--- src/rtl/attractor_finder.sv ---
// attractor_finder: steps a Boolean network from a seed until a state repeats.
// Reports transient length, attractor period and entry state. Rev 1.0
`default_nettype none

module attractor_finder #(
  parameter int WIDTH = 8,
  parameter int DEPTH = 16,
  parameter int CNT_W = 5
) (
  input  logic             clk,
  input  logic             reset,
  input  logic             start,
  input  logic [0:WIDTH-1] seed,
  input  logic [0:WIDTH-1] next_status,
  output logic [0:WIDTH-1] status,
  output logic             busy,
  output logic             done,
  output logic             found,
  output logic             is_fixed,
  output logic             is_cycle,
  output logic [CNT_W-1:0] transient_len,
  output logic [CNT_W-1:0] cycle_len,
  output logic [0:WIDTH-1] entry_state
);

  localparam int IDX_W = (DEPTH > 1) ? $clog2(DEPTH) : 1;

  localparam logic [1:0] IDLE   = 2'd0;
  localparam logic [1:0] STEP   = 2'd1;
  localparam logic [1:0] SEARCH = 2'd2;
  localparam logic [1:0] DONE   = 2'd3;

  logic [1:0]       fsm;
  logic [CNT_W-1:0] count;
  logic [0:WIDTH-1] nxt;
  logic [0:WIDTH-1] hist [DEPTH];
  logic [DEPTH-1:0] match;
  logic             hit;
  logic [CNT_W-1:0] hit_idx;
  logic             full;

  // Only entries already written in this run take part in the compare.
  for (genvar i = 0; i < DEPTH; i++) begin : g_cmp
    assign match[i] = (CNT_W'(i) < count) && (hist[i] == nxt);
  end

  always_comb begin
    hit     = 1'b0;
    hit_idx = '0;
    for (int i = DEPTH - 1; i >= 0; i--) begin
      if (match[i]) begin
        hit     = 1'b1;
        hit_idx = CNT_W'(i);
      end
    end
  end

  assign full     = (count == CNT_W'(DEPTH));
  assign busy     = (fsm != IDLE);
  assign done     = (fsm == DONE);
  assign is_fixed = found && (cycle_len == CNT_W'(1));
  assign is_cycle = found && (cycle_len > CNT_W'(1));

  always_ff @(posedge clk) begin
    if (!reset) begin
      fsm           <= IDLE;
      count         <= '0;
      status        <= '0;
      nxt           <= '0;
      found         <= 1'b0;
      transient_len <= '0;
      cycle_len     <= '0;
      entry_state   <= '0;
    end else begin
      case (fsm)
        IDLE: begin
          if (start) begin
            status        <= seed;
            count         <= CNT_W'(1);
            found         <= 1'b0;
            transient_len <= '0;
            cycle_len     <= '0;
            entry_state   <= '0;
            fsm           <= STEP;
          end
        end
        STEP: begin
          nxt <= next_status;
          fsm <= SEARCH;
        end
        SEARCH: begin
          if (hit) begin
            found         <= 1'b1;
            transient_len <= hit_idx;
            cycle_len     <= count - hit_idx;
            entry_state   <= hist[hit_idx[IDX_W-1:0]];
            fsm           <= DONE;
          end else if (full) begin
            found         <= 1'b0;
            transient_len <= '0;
            cycle_len     <= '0;
            entry_state   <= '0;
            fsm           <= DONE;
          end else begin
            status <= nxt;
            count  <= count + CNT_W'(1);
            fsm    <= STEP;
          end
        end
        DONE:    fsm <= IDLE;
        default: fsm <= IDLE;
      endcase
    end
  end

  // History needs no reset: stale entries are masked by count.
  always_ff @(posedge clk) begin
    if (reset) begin
      if (fsm == IDLE && start) begin
        hist[0] <= seed;
      end else if (fsm == SEARCH && !hit && !full) begin
        hist[count[IDX_W-1:0]] <= nxt;
      end
    end
  end

endmodule

`default_nettype wire
--- config.mk ---
export PLATFORM = asap7
export DESIGN_NAME = attractor_finder
export DESIGN_NICKNAME = d
export VERILOG_FILES = /design/src/rtl/attractor_finder.sv
export SDC_FILE = /design/constraint.sdc
export NUM_CORES = 1
export LEC_CHECK = 0
export ABC_AREA = 1
export BUFFER_PORTS_ARGS = -buffer_cell BUFx2_ASAP7_75t_R
export CAP_MARGIN = 0
export CORE_MARGIN = 1.2
export CORE_UTILIZATION = 55
export CORNER = TC
export CTS_CLUSTER_DIAMETER = 25
export DETAILED_ROUTE_END_ITERATION = 10
export PLACE_DENSITY_LB_ADDON = 0.25
export SYNTH_ARGS = -nofsm -noshare
export SYNTH_HDL_FRONTEND = slang
export SYNTH_SLANG_ARGS = --single-unit
--- constraint.sdc ---
# times in ps, capacitances in fF
create_clock -name clk -period 530 [get_ports clk]
set_clock_uncertainty 15 [all_clocks]
set_input_delay 79.5 -clock clk [delete_from_list [all_inputs] [get_ports clk]]
set_output_delay 79.5 -clock clk [all_outputs]
set_load 2 [all_outputs]
== Yosys cells after proc, flatten, opt, wreduce, memory -nomap -nowiden ==
Memory sizes are Yosys's and may differ from the RTL's.
Index checks and enable logic that the tools add are counted.
Word-level totals
  register bits after elaboration: 42
  bits in writable memories: 128
  output and inout bits: 31
  memories: 1
Memories
  hist: words 16, width 8, read ports 17, clocked after Yosys merged registers in 0, wr ports 1, RTL line 36  | logic [0:WIDTH-1] hist [DEPTH];
Operators by class
  add/sub/neg operators: 2
  order comparisons: 17
  equality and inequality tests: 25
  muxes and demuxes: 68
  reduce and logical (&&, ||, !) cells: 29
Operator list (number)
  $eq A8 B8 Y1: 16
  $mux W5: 22
  $mux W8: 7
  $lt A4 B5 Y1 const A: 8
  $pmux W8 S2: 2
  $pmux W5 S2: 3
  $mux W1: 27
  $logic_and A1 B1 Y1: 21
  $lt A3 B5 Y1 const A: 4
  $lt A1 B5 Y1 const A: 2
  $lt A2 B5 Y1 const A: 2
  $mux W4: 2
  $pmux W2 S4: 1
  $reduce_or A8 Y1: 1
  $mux W2: 3
  $ne A2 B2 Y1 const B: 3
  $add A5 B1 Y5 const B: 1
  $eq A5 B1 Y1 const B: 1
  $eq A5 B5 Y1 const B: 1
  $gt A5 B1 Y1 const B: 1
  $sub A5 B5 Y5: 1
  $eq A2 B2 Y1 const B: 2
  $reduce_and A4 Y1: 1
  $reduce_bool A2 Y1: 2
  other kinds (6): 7

== Longest topological paths before layout ==
Gate-level depths: netlist (run 1).
An unclocked memory read counts as a cell.
  depth after elaboration: 28
  gate-level depth with buffers: 22

== Least setup slack after synthesis (run 1) ==
Ideal clock, no wire load.
  path kind: register to register
  start point: register nxt[2] (netlist bit)
  end point: register cycle_len[3]
  library setup time: 17.2 ps
  data arrival time: 544.5 ps
  data required time: 497.8 ps
  slack: -46.6 ps
  stages on the path, launching flop included: 20
  path buffers: 3
  period minus slack after synthesis: 576.6 ps
  path through: DFFHQNx1 -> BUFx3 -> XNOR2x2 -> NAND2x1 -> NOR2x1 -> NAND3x1 -> NAND2x1 -> INVx1 -> AOI21x1 -> OAI21x1 -> AOI21x1 -> NOR2x1 -> BUFx2 -> BUFx2 -> FAx1 -> FAx1 -> XNOR2x2 -> NOR2x1 -> AO21x1 -> AND2x2
On the way
  word-level cells in the longest chain between the ends: 21
  elaborated cells on any way between the ends: 69
RTL lines
  start, declared: RTL line 35  | logic [0:WIDTH-1] nxt;
  start signal, assigned: RTL line 88  | nxt <= next_status;
  $eq A8 B8 Y1: RTL line 44  | assign match[i] = (CNT_W'(i) < count) && (hist[i] == nxt);
  $logic_and A1 B1 Y1: RTL line 44
  $mux W4: RTL line 51  | if (match[i]) begin
  $mux W5 (15 in series): RTL line 51
  $sub A5 B5 Y5: RTL line 95  | cycle_len <= count - hit_idx;
  $mux W5: RTL line 92  | if (hit) begin
  $pmux W5 S2: RTL line 75  | case (fsm)
  end signal, assigned: RTL line 95
  end, declared: RTL line 22  | output logic [CNT_W-1:0] cycle_len,
Several ways; a longest one is shown, not always the timed one.
A chain may end at the register's enable or synchronous reset.

== Final worst setup path (run 1) ==
  start point: register nxt[4] (netlist bit)
  end point: memory hist[8][5] (netlist bit)
On the way
  word-level cells in the longest chain between the ends: 27
  elaborated cells on any way between the ends: 59
RTL lines
  $eq A8 B8 Y1: RTL line 44
  $logic_and A1 B1 Y1: RTL line 44
  $mux W1 (15 in series): RTL line 51
  $mux W1 *: RTL line 51
  $logic_not A1 Y1 *: RTL line 121  | end else if (fsm == SEARCH && !hit && !full) begin
  $logic_and A1 B1 Y1 * (2 in series): RTL line 121
  $mux W1 *: RTL line 121
  $mux W1 *: RTL line 119  | if (fsm == IDLE && start) begin
  $mux W1 *: RTL line 118  | if (reset) begin
  $mux W1 (not written as such) *: RTL line 122  | hist[count[IDX_W-1:0]] <= nxt;
  $reduce_or A8 Y1 (no source line)
  $mux W8 (no source line) (tied with other cells)
  end, declared: RTL line 36
Mark *: on every way between the ends. The rest lies on a longest branch, timed or not.

==> qor.csv, run 1 <==
stage;metric;value;unit
worst_setup_path;crit end category;flip-flop;
sta;setup_tns;-36.1;ps
worst_setup_path;crit start category;flip-flop;
sta;Fmax;1870;MHz
sta;Setup violations, final;11;
synthesis;Synth Area per Inst;0.122;sq um
synthesis;Cell Area, Synth;173;sq um
synthesis;Seq/Total Area, Yosys;28.5;%
clock_tree;worst skew pair latency;89;ps
power;Int Pwr;780;uW
worst_setup_path;WP data required;595;ps
clock_tree;clock sinks;169;
layout;commonest non-fill, non-tap cell in the layout;OAI21x1;
clock_tree;# H-tree levels;4;
power;Switching Power;312;uW
synthesis;Synthesis Warnings;1;
layout;fin util;62.4;%
grt;Remaining Overflow, GRT;0;
detailed_routing;TritonRoute pass-1 iters;4;
grt;first-pass GRT wire length;6190;microns
clock_tree;CTS tree;done;
detailed_routing;# DRC;0;
place;dpl ws;-4.75;ps
worst_setup_path;crit path max fanout;11;
sta;post-route setup slack;-5.92;ps
layout;commonest cells after routing, fill and taps aside;OAI21x1, INVx1, DFFHQNx1;
clock_tree;hold buffer count at CTS;0;
sta;Final period util;101;%
grt;GRT Total Usage;12.4;%
detailed_routing;Initial DRC Count;264;
layout;fin nets;1541;
synthesis;Syn Inst Count;1422;
clock_tree;clk slew on worst S/H paths;20;ps
die;core area;310;sq um
synthesis;largest family of logic cells by synthesized area;compound AO/OA/AOI/OAI gates;
synthesis;compound-gate portion of the synthesized area;28.7;%
min_path;min-delay worst type;in -> reg;
power;P per Cell Area;5650;nW/um^2
outcome;status;complete, but fails checks;
detailed_routing;Wirelength per Cell;2.56;microns
place;HPWL after DPL;3160;microns
synthesis;area share of fa/ha/maj cells after synthesis;0.236;%
sta;Final Hold Viols;0;
place;Buffers on Ports;48;
layout;Inserted Diodes;0;
worst_setup_path;reg2reg path depth;20;
clock_tree;CTS Buf Count;17;
detailed_routing;Via Count;12500;
sta;Worst-Margin Slew;154;ps
clock_tree;buffers from clock root to sink, at most;2;
synthesis;FF+latch count, synth;169;
place;RD Place Congestion;0.626;
power;worst vdd ir;2630;uV
worst_setup_path;CP Class;reg -> reg;
detailed_routing;final wirelength;4250;microns
synthesis;Post-Synthesis Net Count;1443;
die;die area;405;sq um
die;std cell rows;65;
die;die height;20.1;microns
grt;largest net degree at the start of global routing;56;
sta;Worst slew margin;51.8;%
min_path;hold depth;2;
synthesis;post-synthesis xor/xnor area fraction;10.8;%
outcome;violated checks;negative setup slack;
synthesis;Top FF cell, synth;DFFHQNx1;
sta;Slew Viols, Final;0;
job;number of max-cap violations;0;
detailed_routing;ANT nets after route;0;
grt;vias in the first global route;10700;
power;switching share of power;28.6;%
worst_setup_path;worst path arrival time;600;ps
synthesis;count of cell types in the netlist;42;
synthesis;Post-synth ARST share;0;%
layout;area growth from synthesis to layout;11.8;%
detailed_routing;Via density;7.51;
sta;RSZ-0062 raised after global routing;true;
power;Comb power frac;24.3;%
synthesis;simple-gate share of the synthesized area;20.6;%
die;Die X;20.1;microns
sta;Final min period;536;ps
die;Initial Util;55.8;%
die;Ports;50;
power;leakage;0.201;uW
power;clock network fraction of total power;36.0;%
layout;share of post-route cells with drive strength above 1;28.0;%
power;sequential share of power;39.8;%
clock_tree;root buffer cell;BUFx4;
==> path summary, 6_finish.rpt <==
| path | slack, ps | endpoint | from |
|---|---|---|---|
| worst min register to register | 51 | status[7] | status[7] |
| worst max-delay path | -6 | hist[8][5] | nxt[4] |
| worst min-delay path | 6 | nxt[3] | next_status[3] |
| worst max register to register | -6 | hist[8][5] | nxt[4] |
==> final cells by class <==
class | count | area (sq um)
clock inverters | 5 | 0.423
repair buffers | 188 | 19.5
fillers | 1655 | 117
well taps | 130 | 3.79
clock buffers | 25 | 5.95
tie cells | 1 | 0.0437
inverters | 198 | 8.85
flip-flops and latches | 169 | 49.3
multi-input cells | 945 | 105
==> power by group through the flow <==
stage | sequential, uW | combinational (uW) | clock (uW)
after global placement | 447 | 249 | 0
after detailed placement | 447 | 250 | 0
final | 435 | 265 | 393
after global routing | 435 | 275 | 406
after CTS | 435 | 251 | 396
after floorplan | 444 | 212 | 0
==> per-stage QoR <==
stage                     cells  total power, uW  hold slack [ps]  instance area, sq um
final                      1661             1090             6.12                   193
after global placement     1590              696             50.8                   181
after detailed placement   1590              698             51.2                   181
after CTS                  1619             1080             4.40                   187
after floorplan            1422              656             49.4                   173
after global routing       1661             1120            0.944                   193
==> logic make-up after synthesis <==
group	count (synthesis)
AND/OR/NAND/NOR	385
buffers and inverters	307
XOR/XNOR	116
AO/OA/AOI/OAI	442
other	1
adder cells (fa/ha/maj)	2
flip-flops	169
==> metal layers <==
| metal | track usage, % | routed length (microns) | up-vias |
|---|---|---|---|
| M6 | 0 | 0 | 0 |
| M2 | 29.9 | 1590 | 6887 |
| M3 | 24.8 | 2080 | 794 |
| M1 | - | - | 4726 |
| M4 | 3.22 | 508 | 62 |
| M7 | 0 | 0 | - |
| M5 | 2.29 | 71 | 2 |
==> worst max-delay path, cell delays in order, from the launching register on <==
cell and delay, ps:
DFFHQNx1 56, BUFx6f 27, BUFx3 25, XNOR2x2 34, AND4x1 19, NAND2x1 18
NOR3x1 21, INVx2 14, NAND2x1 15, NOR2x1 17, AND2x2 25, NAND2x1 12
AO21x2 33, NOR2x2 16, NAND2x2 12, BUFx3 23, BUFx6f 22, OR4x1 48
BUFx10 35, NAND2x2 15, OAI21x1 11
==> state kept, by name (all words and copies together) (netlist names) <==
register / count
count: 5
cycle_len: 5
entry_state: 8
found: 1
fsm: 2
hist: 128
nxt: 8
status: 8
transient_len: 4
==> synth_stat cells (14+ instances only) <==
cell type | n | area (sq um)
OAI21x1 | 225 | 26.2
INVx1 | 189 | 8.27
DFFHQNx1 | 169 | 49.3
NAND2x1 | 147 | 12.9
NOR2x1 | 133 | 11.6
AOI21x1 | 92 | 10.7
AO21x1 | 80 | 7.00
XNOR2x2 | 62 | 9.94
BUFx2 | 49 | 3.57
XOR2x2 | 49 | 7.86
BUFx3 | 35 | 3.06
AND2x2 | 25 | 2.19
AND3x1 | 17 | 1.49
BUFx6f | 14 | 2.04
==> timing repair <==
action | CTS | global route
endpoints found under the setup margin | 9 | 120
setup buffers | 0 | 38
gates cloned | 0 | 4
resized for setup | 0 | 44
pin swaps | 2 | 13
No activity file was read; power rests on OpenSTA's default activity.
==> run 2: changes to the inputs <==
==> constraint.sdc (replaced) <==
# times in ps, capacitances in fF
create_clock -name clk -period 480 [get_ports clk]
set_clock_uncertainty 15 [all_clocks]
set_input_delay 72 -clock clk [delete_from_list [all_inputs] [get_ports clk]]
set_output_delay 72 -clock clk [all_outputs]
set_load 2 [all_outputs]
==> run 2 against run 1 <==
  * Clock power is 2% higher
  * Global-route usage is 1.4 points higher
  * Count of clock-buffer cells in the layout is 1 lower
  * Maximum frequency is 0.60% higher
  * Final area is 10% higher
  * Die area stayed put
  * Largest power group unchanged
  * The flow still finishes with violations (negative setup slack)
  * Setup slack worse by 47 ps
  * Worst hold slack worse by 0.61 ps
==> qor.csv, run 2 (same netlist as run 1, synthesis figures left out) <==
stage;metric;value;unit
outcome;status;complete, but fails checks;
outcome;violated checks;negative setup slack;
grt;M3 Use GR;28.4;%
die;std cell rows;65;
min_path;min-delay worst type;in -> reg;
die;Initial Util;55.8;%
grt;largest net degree at the start of global routing;41;
grt;vias in the first global route;11900;
layout;Layout fillers;1574;
detailed_routing;Via Count;13600;
worst_setup_path;crit path max fanout;15;
sta;Final Hold Viols;0;
detailed_routing;Via density;7.41;
detailed_routing;Initial DRC Count;230;
worst_setup_path;Worst setup startpoint;nxt[3];
power;Comb power frac;28.0;%
sta;Setup violations, final;151;
clock_tree;clk slew on worst S/H paths;21;ps
detailed_routing;# DRC;0;
sta;setup_tns;-6320;ps
job;number of max-cap violations;0;
grt;GRT Total Usage;13.8;%
clock_tree;# H-tree levels;4;
die;Die X;20.1;microns
grt;first-pass GRT wire length;6850;microns
place;Buffers on Ports;48;
worst_setup_path;WP data required;538;ps
worst_setup_path;CP Class;reg -> reg;
layout;final cell count without fillers;1828;
sta;Slew Viols, Final;0;
place;RD Place Congestion;0.623;
clock_tree;buffers from clock root to sink, at most;2;
power;Switching Power;371;uW
die;Ports;50;
sta;Final min period;533;ps
worst_setup_path;Crit Reg-Reg Endpoint;hist[8][7];
clock_tree;root buffer cell;BUFx4;
layout;fin nets;1706;
sta;Worst-Margin Slew;162;ps
layout;Inserted Diodes;0;
die;die height;20.1;microns
place;area post-placement;194;sq um
power;clock network fraction of total power;32.8;%
power;Int Pwr;844;uW
power;P per Cell Area;5700;nW/um^2
detailed_routing;Wirelength per Cell;2.56;microns
sta;Worst slew margin;49.5;%
clock_tree;clock sinks;169;
layout;Biggest register;hist;
layout;commonest non-fill, non-tap cell in the layout;OAI21x1;
grt;Remaining Overflow, GRT;0;
worst_setup_path;crit path to;hist[8][7];
layout;commonest cells after routing, fill and taps aside;OAI21x1, BUFx3, INVx1;
worst_setup_path;worst path arrival time;590;ps
worst_setup_path;reg2reg setup slack;-53;ps
sta;Hold WS;5.51;ps
layout;fin util;68.8;%
layout;max reg flops;128;
sta;Fmax;1880;MHz
clock_tree;worst skew pair latency;91;ps
worst_setup_path;reg2reg path depth;20;
power;switching share of power;30.5;%
grt;GR peak layer;M2;
layout;cell area after layout;213;sq um
detailed_routing;ANT nets after route;0;
place;HPWL after DPL;3360;microns
power;sequential share of power;39.2;%
detailed_routing;TritonRoute pass-1 iters;4;
grt;global-route track usage on M4;3.65;%
die;core area;310;sq um
worst_setup_path;R2R Path Start;nxt[3];
power;leakage;0.244;uW
power;worst vdd ir;3030;uV
sta;RSZ-0062 raised after global routing;true;
layout;area growth from synthesis to layout;23.4;%
clock_tree;CTS tree;done;
sta;Final period util;111;%
sta;post-route setup slack;-52.7;ps
detailed_routing;final wirelength;4680;microns
place;dpl cells;1725;
worst_setup_path;crit end category;flip-flop;
clock_tree;CTS Buf Count;17;
grt;M2 usage;32.7;%
min_path;hold depth;4;
die;die area;405;sq um
worst_setup_path;crit start category;flip-flop;
layout;share of post-route cells with drive strength above 1;37.0;%
run 2: area by class of cell:
type | instances | area, sq um | share of cell area [%]
clock buffers | 24 | 4.90 | 2.30
clock inverters | 8 | 1.04 | 0.486
inverters | 198 | 8.91 | 4.18
multi-input cells | 947 | 108 | 50.6
flip-flops and latches | 169 | 49.3 | 23.1
well taps | 130 | 3.79 | 1.78
tie cells | 1 | 0.0437 | 0.0205
repair buffers | 351 | 37.3 | 17.5
run 2: what timing repair did:
action / 4_1_cts / 5_1_grt
pin swaps: 44 / 29
setup endpoints to repair: 151 / 154
gates resized for setup: 90 / 44
setup buffers: 28 / 22
gates cloned: 13 / 4
hold buffers: 8 / 1
endpoints found under the hold margin: 8 / 1
run 2: worst max-delay path: stages, from the launching register on:
cell and delay, ps:
DFFHQNx1 56, BUFx6f 26, BUFx12f 22, BUFx12f 17, XNOR2x2 27, OA21x2 21, AND5x1 40, AND2x2 25
INVx2 9, AND2x4 21, NAND2x2 13, NOR2x2 13, NAND2x1 14, AO21x2 24, NOR2x2 14, NAND2x2 17
BUFx6f 31, NOR2x1 15, AO21x1 28, BUFx6f 27, OAI21x1 19
run 2: per-stage QoR:
stage	worst slack, ps	total power (uW)
final	-52.7	1210
after global routing	-59.0	1240
after CTS	-33.7	1200
after detailed placement	-46.5	803
after global placement	-46.2	801
after floorplan	-44.8	725
run 2: power by group through the flow:
| stage | combinational [uW] | clock (uW) | sequential (uW) |
|---|---|---|---|
| CTS | 326 | 397 | 476 |
| global route | 350 | 411 | 477 |
| detailed placement | 313 | 0 | 490 |
| floorplan | 235 | 0 | 490 |
| finish | 340 | 399 | 476 |
| global placement | 311 | 0 | 490 |
run 2: worst min path at each step:
| stage | startpoint | endpoint |
|---|---|---|
| finish | seed[3] | status[3] |
| floorplan | transient_len[3] | transient_len[3] |
| CTS | next_status[2] | nxt[2] |
| detailed placement | status[6] | status[6] |
| global route | seed[3] | status[3] |
| global placement | transient_len[3] | transient_len[3] |
run 2: routing by layer:
layer / wire length, microns / vias to the layer above
M7: 0 / -
M6: 0 / 0
M5: 65 / 0
M4: 623 / 81
M3: 2330 / 996
M2: 1660 / 7413
M1: - / 5061
==> run 3: changes to the inputs <==
--- a/config.mk
+++ b/config.mk
@@ -8,8 +8,8 @@
 export ABC_AREA = 1
 export BUFFER_PORTS_ARGS = -buffer_cell BUFx2_ASAP7_75t_R
 export CAP_MARGIN = 0
-export CORE_MARGIN = 1.2
-export CORE_UTILIZATION = 55
+export CORE_MARGIN = 1
+export CORE_UTILIZATION = 40
 export CORNER = TC
 export CTS_CLUSTER_DIAMETER = 25
 export DETAILED_ROUTE_END_ITERATION = 10
==> run 3 against run 2 <==
  * The run still ends with negative setup slack unresolved
  * First-iteration DRC count shrank 7.8%
  * Critical path depth shrank 2
  * Via count shrank 1.6%
  * Final area is essentially flat
  * Clock power grew 21%
  * Global-route usage shrank 2.4 points
  * Sequential power is essentially flat
  * Worst hold slack lost 0.52 ps
  * Final cell count grew 2.4%
  * Register-to-register slack lost 3 ps
  * Sequential share of layout area is essentially flat
  * Largest power group is now clock
  * Highest routed layer is now M6
==> qor.csv, run 3 (same netlist as run 1, synthesis figures left out) <==
stage;metric;value;unit
clock_tree;clock sinks;169;
detailed_routing;TritonRoute pass-1 iters;4;
worst_setup_path;crit path max fanout;43;
detailed_routing;Initial DRC Count;212;
sta;Slew Viols, Final;0;
power;P per Cell Area;6080;nW/um^2
power;worst vdd ir;2570;uV
outcome;status;complete, but fails checks;
grt;GRT Total Usage;11.4;%
power;leakage;0.242;uW
worst_setup_path;CP Class;reg -> reg;
layout;max reg flops;128;
grt;Remaining Overflow, GRT;0;
sta;Final period util;112;%
sta;Final Hold Viols;0;
outcome;violated checks;negative setup slack;
worst_setup_path;crit start category;flip-flop;
clock_tree;worst skew pair latency;90;ps
job;number of max-cap violations;0;
sta;Setup violations, final;141;
sta;Worst slew margin;52.8;%
min_path;Hold Path Origin;seed[7];
place;Buffers on Ports;48;
detailed_routing;Via Count;13300;
layout;share of post-route cells with drive strength above 1;35.6;%
worst_setup_path;WP data required;537;ps
detailed_routing;Via density;7.13;
worst_setup_path;reg2reg setup slack;-56;ps
sta;post-route setup slack;-55.6;ps
layout;fin util;50.1;%
detailed_routing;ANT nets after route;0;
min_path;hold-critical path endpoint;status[7];
sta;Worst-Margin Slew;151;ps
clock_tree;buffers from clock root to sink, at most;2;
grt;largest net degree at the start of global routing;44;
grt;first-pass GRT wire length;6980;microns
layout;fin nets;1727;
die;Die X;22.8;microns
clock_tree;CTS tree;done;
detailed_routing;# DRC;0;
detailed_routing;final wirelength;4870;microns
die;Initial Util;40.6;%
clock_tree;root buffer cell;BUFx4;
sta;setup_tns;-5449;ps
worst_setup_path;R2R Path Start;nxt[3];
die;die area;519;sq um
sta;Final min period;536;ps
place;RD Place Congestion;0.622;
worst_setup_path;crit end category;flip-flop;
die;core area;426;sq um
layout;commonest cells after routing, fill and taps aside;OAI21x1, BUFx3, INVx1;
worst_setup_path;worst path arrival time;592;ps
sta;RSZ-0062 raised after global routing;true;
worst_setup_path;reg2reg path depth;18;
layout;Biggest register;hist;
grt;vias in the first global route;11700;
detailed_routing;Wirelength per Cell;2.60;microns
clock_tree;clk slew on worst S/H paths;20;ps
layout;area growth from synthesis to layout;23.4;%
worst_setup_path;Crit Reg-Reg Endpoint;entry_state[4];
min_path;min-delay worst type;in -> reg;
place;HPWL after DPL;3750;microns
die;std cell rows;76;
min_path;hold depth;4;
clock_tree;CTS Buf Count;17;
die;die height;22.8;microns
layout;Inserted Diodes;0;
die;Ports;50;
sta;Fmax;1870;MHz
clock_tree;# H-tree levels;4;
[run 3: changes by cell type in the layout (fill, tap and decap cells not counted), sizes merged]
cell,before,now
BUF,375,400
CKINVDC,1,2
INV,205,202
NOR2,139,137
[run 3: area by class of cell]
class,instances,area [sq um]
fill,2202,212
multi-input combinational,945,106
sequential,169,49.3
timing repair buffer,374,37.3
inverter,198,8.89
clock buffer,26,6.52
tap,152,4.43
clock inverter,6,1.15
tie,1,0.0437
[run 3: worst max path at each step]
stage / cells after the start / startpoint / slack (ps) / end
2_1_floorplan: 20 / nxt[2] / -45 / cycle_len[2]
3_3_place_gp: 21 / nxt[3] / -47 / entry_state[3]
3_5_place_dp: 21 / nxt[3] / -46 / entry_state[3]
4_1_cts: 20 / nxt[3] / -37 / hist[11][7]
5_1_grt: 20 / nxt[3] / -59 / hist[8][4]
6_report: 18 / nxt[3] / -56 / entry_state[4]
[run 3: per-layer routing]
layer | part of all wire (%) | track usage (%) | wire [microns]
M7 | 0 | 0 | 0
M6 | 0.18 | 0 | 9
M2 | 40 | 27.5 | 1950
M3 | 49 | 23.4 | 2390
M4 | 9.1 | 2.08 | 443
M5 | 1.5 | 1.90 | 73
[run 3: critical path, cell delays in order (launching register included)]
cell      delay (ps)
DFFHQNx1          54
BUFx6f            27
BUFx6f            31
XNOR2x2           30
AND4x1            33
AND4x2            45
BUFx6f            23
AOI21x1            9
OAI21x1           14
AOI21x1           11
OAI21x1           14
NAND2x1           19
BUFx3             27
BUFx16f           26
NOR2x1            28
NOR2x1            19
OAI21x1           18
OAI21x1           13
AOI21x1           13
[run 3: power by group]
part | leakage (uW) | switching, uW | internal (uW)
registers | 0.0374 | 21.0 | 453
clock network | 0.0111 | 184 | 300
logic | 0.193 | 171 | 167
total | 0.242 | 375 | 920
[run 3: what timing repair did]
item | CTS | global route
endpoints found under the setup margin | 139 | 155
hold buffers | 7 | 3
hold endpoints to repair | 7 | 3
cloned | 0 | 5
pin swaps | 4 | 7
resized for setup | 39 | 28
setup buffers | 10 | 17
[run 3: per-stage QoR]
| step | instances | cell area (sq um) | hold WS, ps | power, uW | setup WS, ps |
|---|---|---|---|---|---|
| after floorplan | 1422 | 174 | 49.4 | 725 | -44.8 |
| after global placement | 1797 | 199 | 50.9 | 815 | -46.8 |
| after detailed placement | 1797 | 199 | 50.8 | 816 | -45.7 |
| after CTS | 1846 | 210 | 0.447 | 1290 | -37.0 |
| after global routing | 1871 | 213 | 1.84 | 1330 | -58.6 |
| final | 1871 | 213 | 4.99 | 1300 | -55.6 |
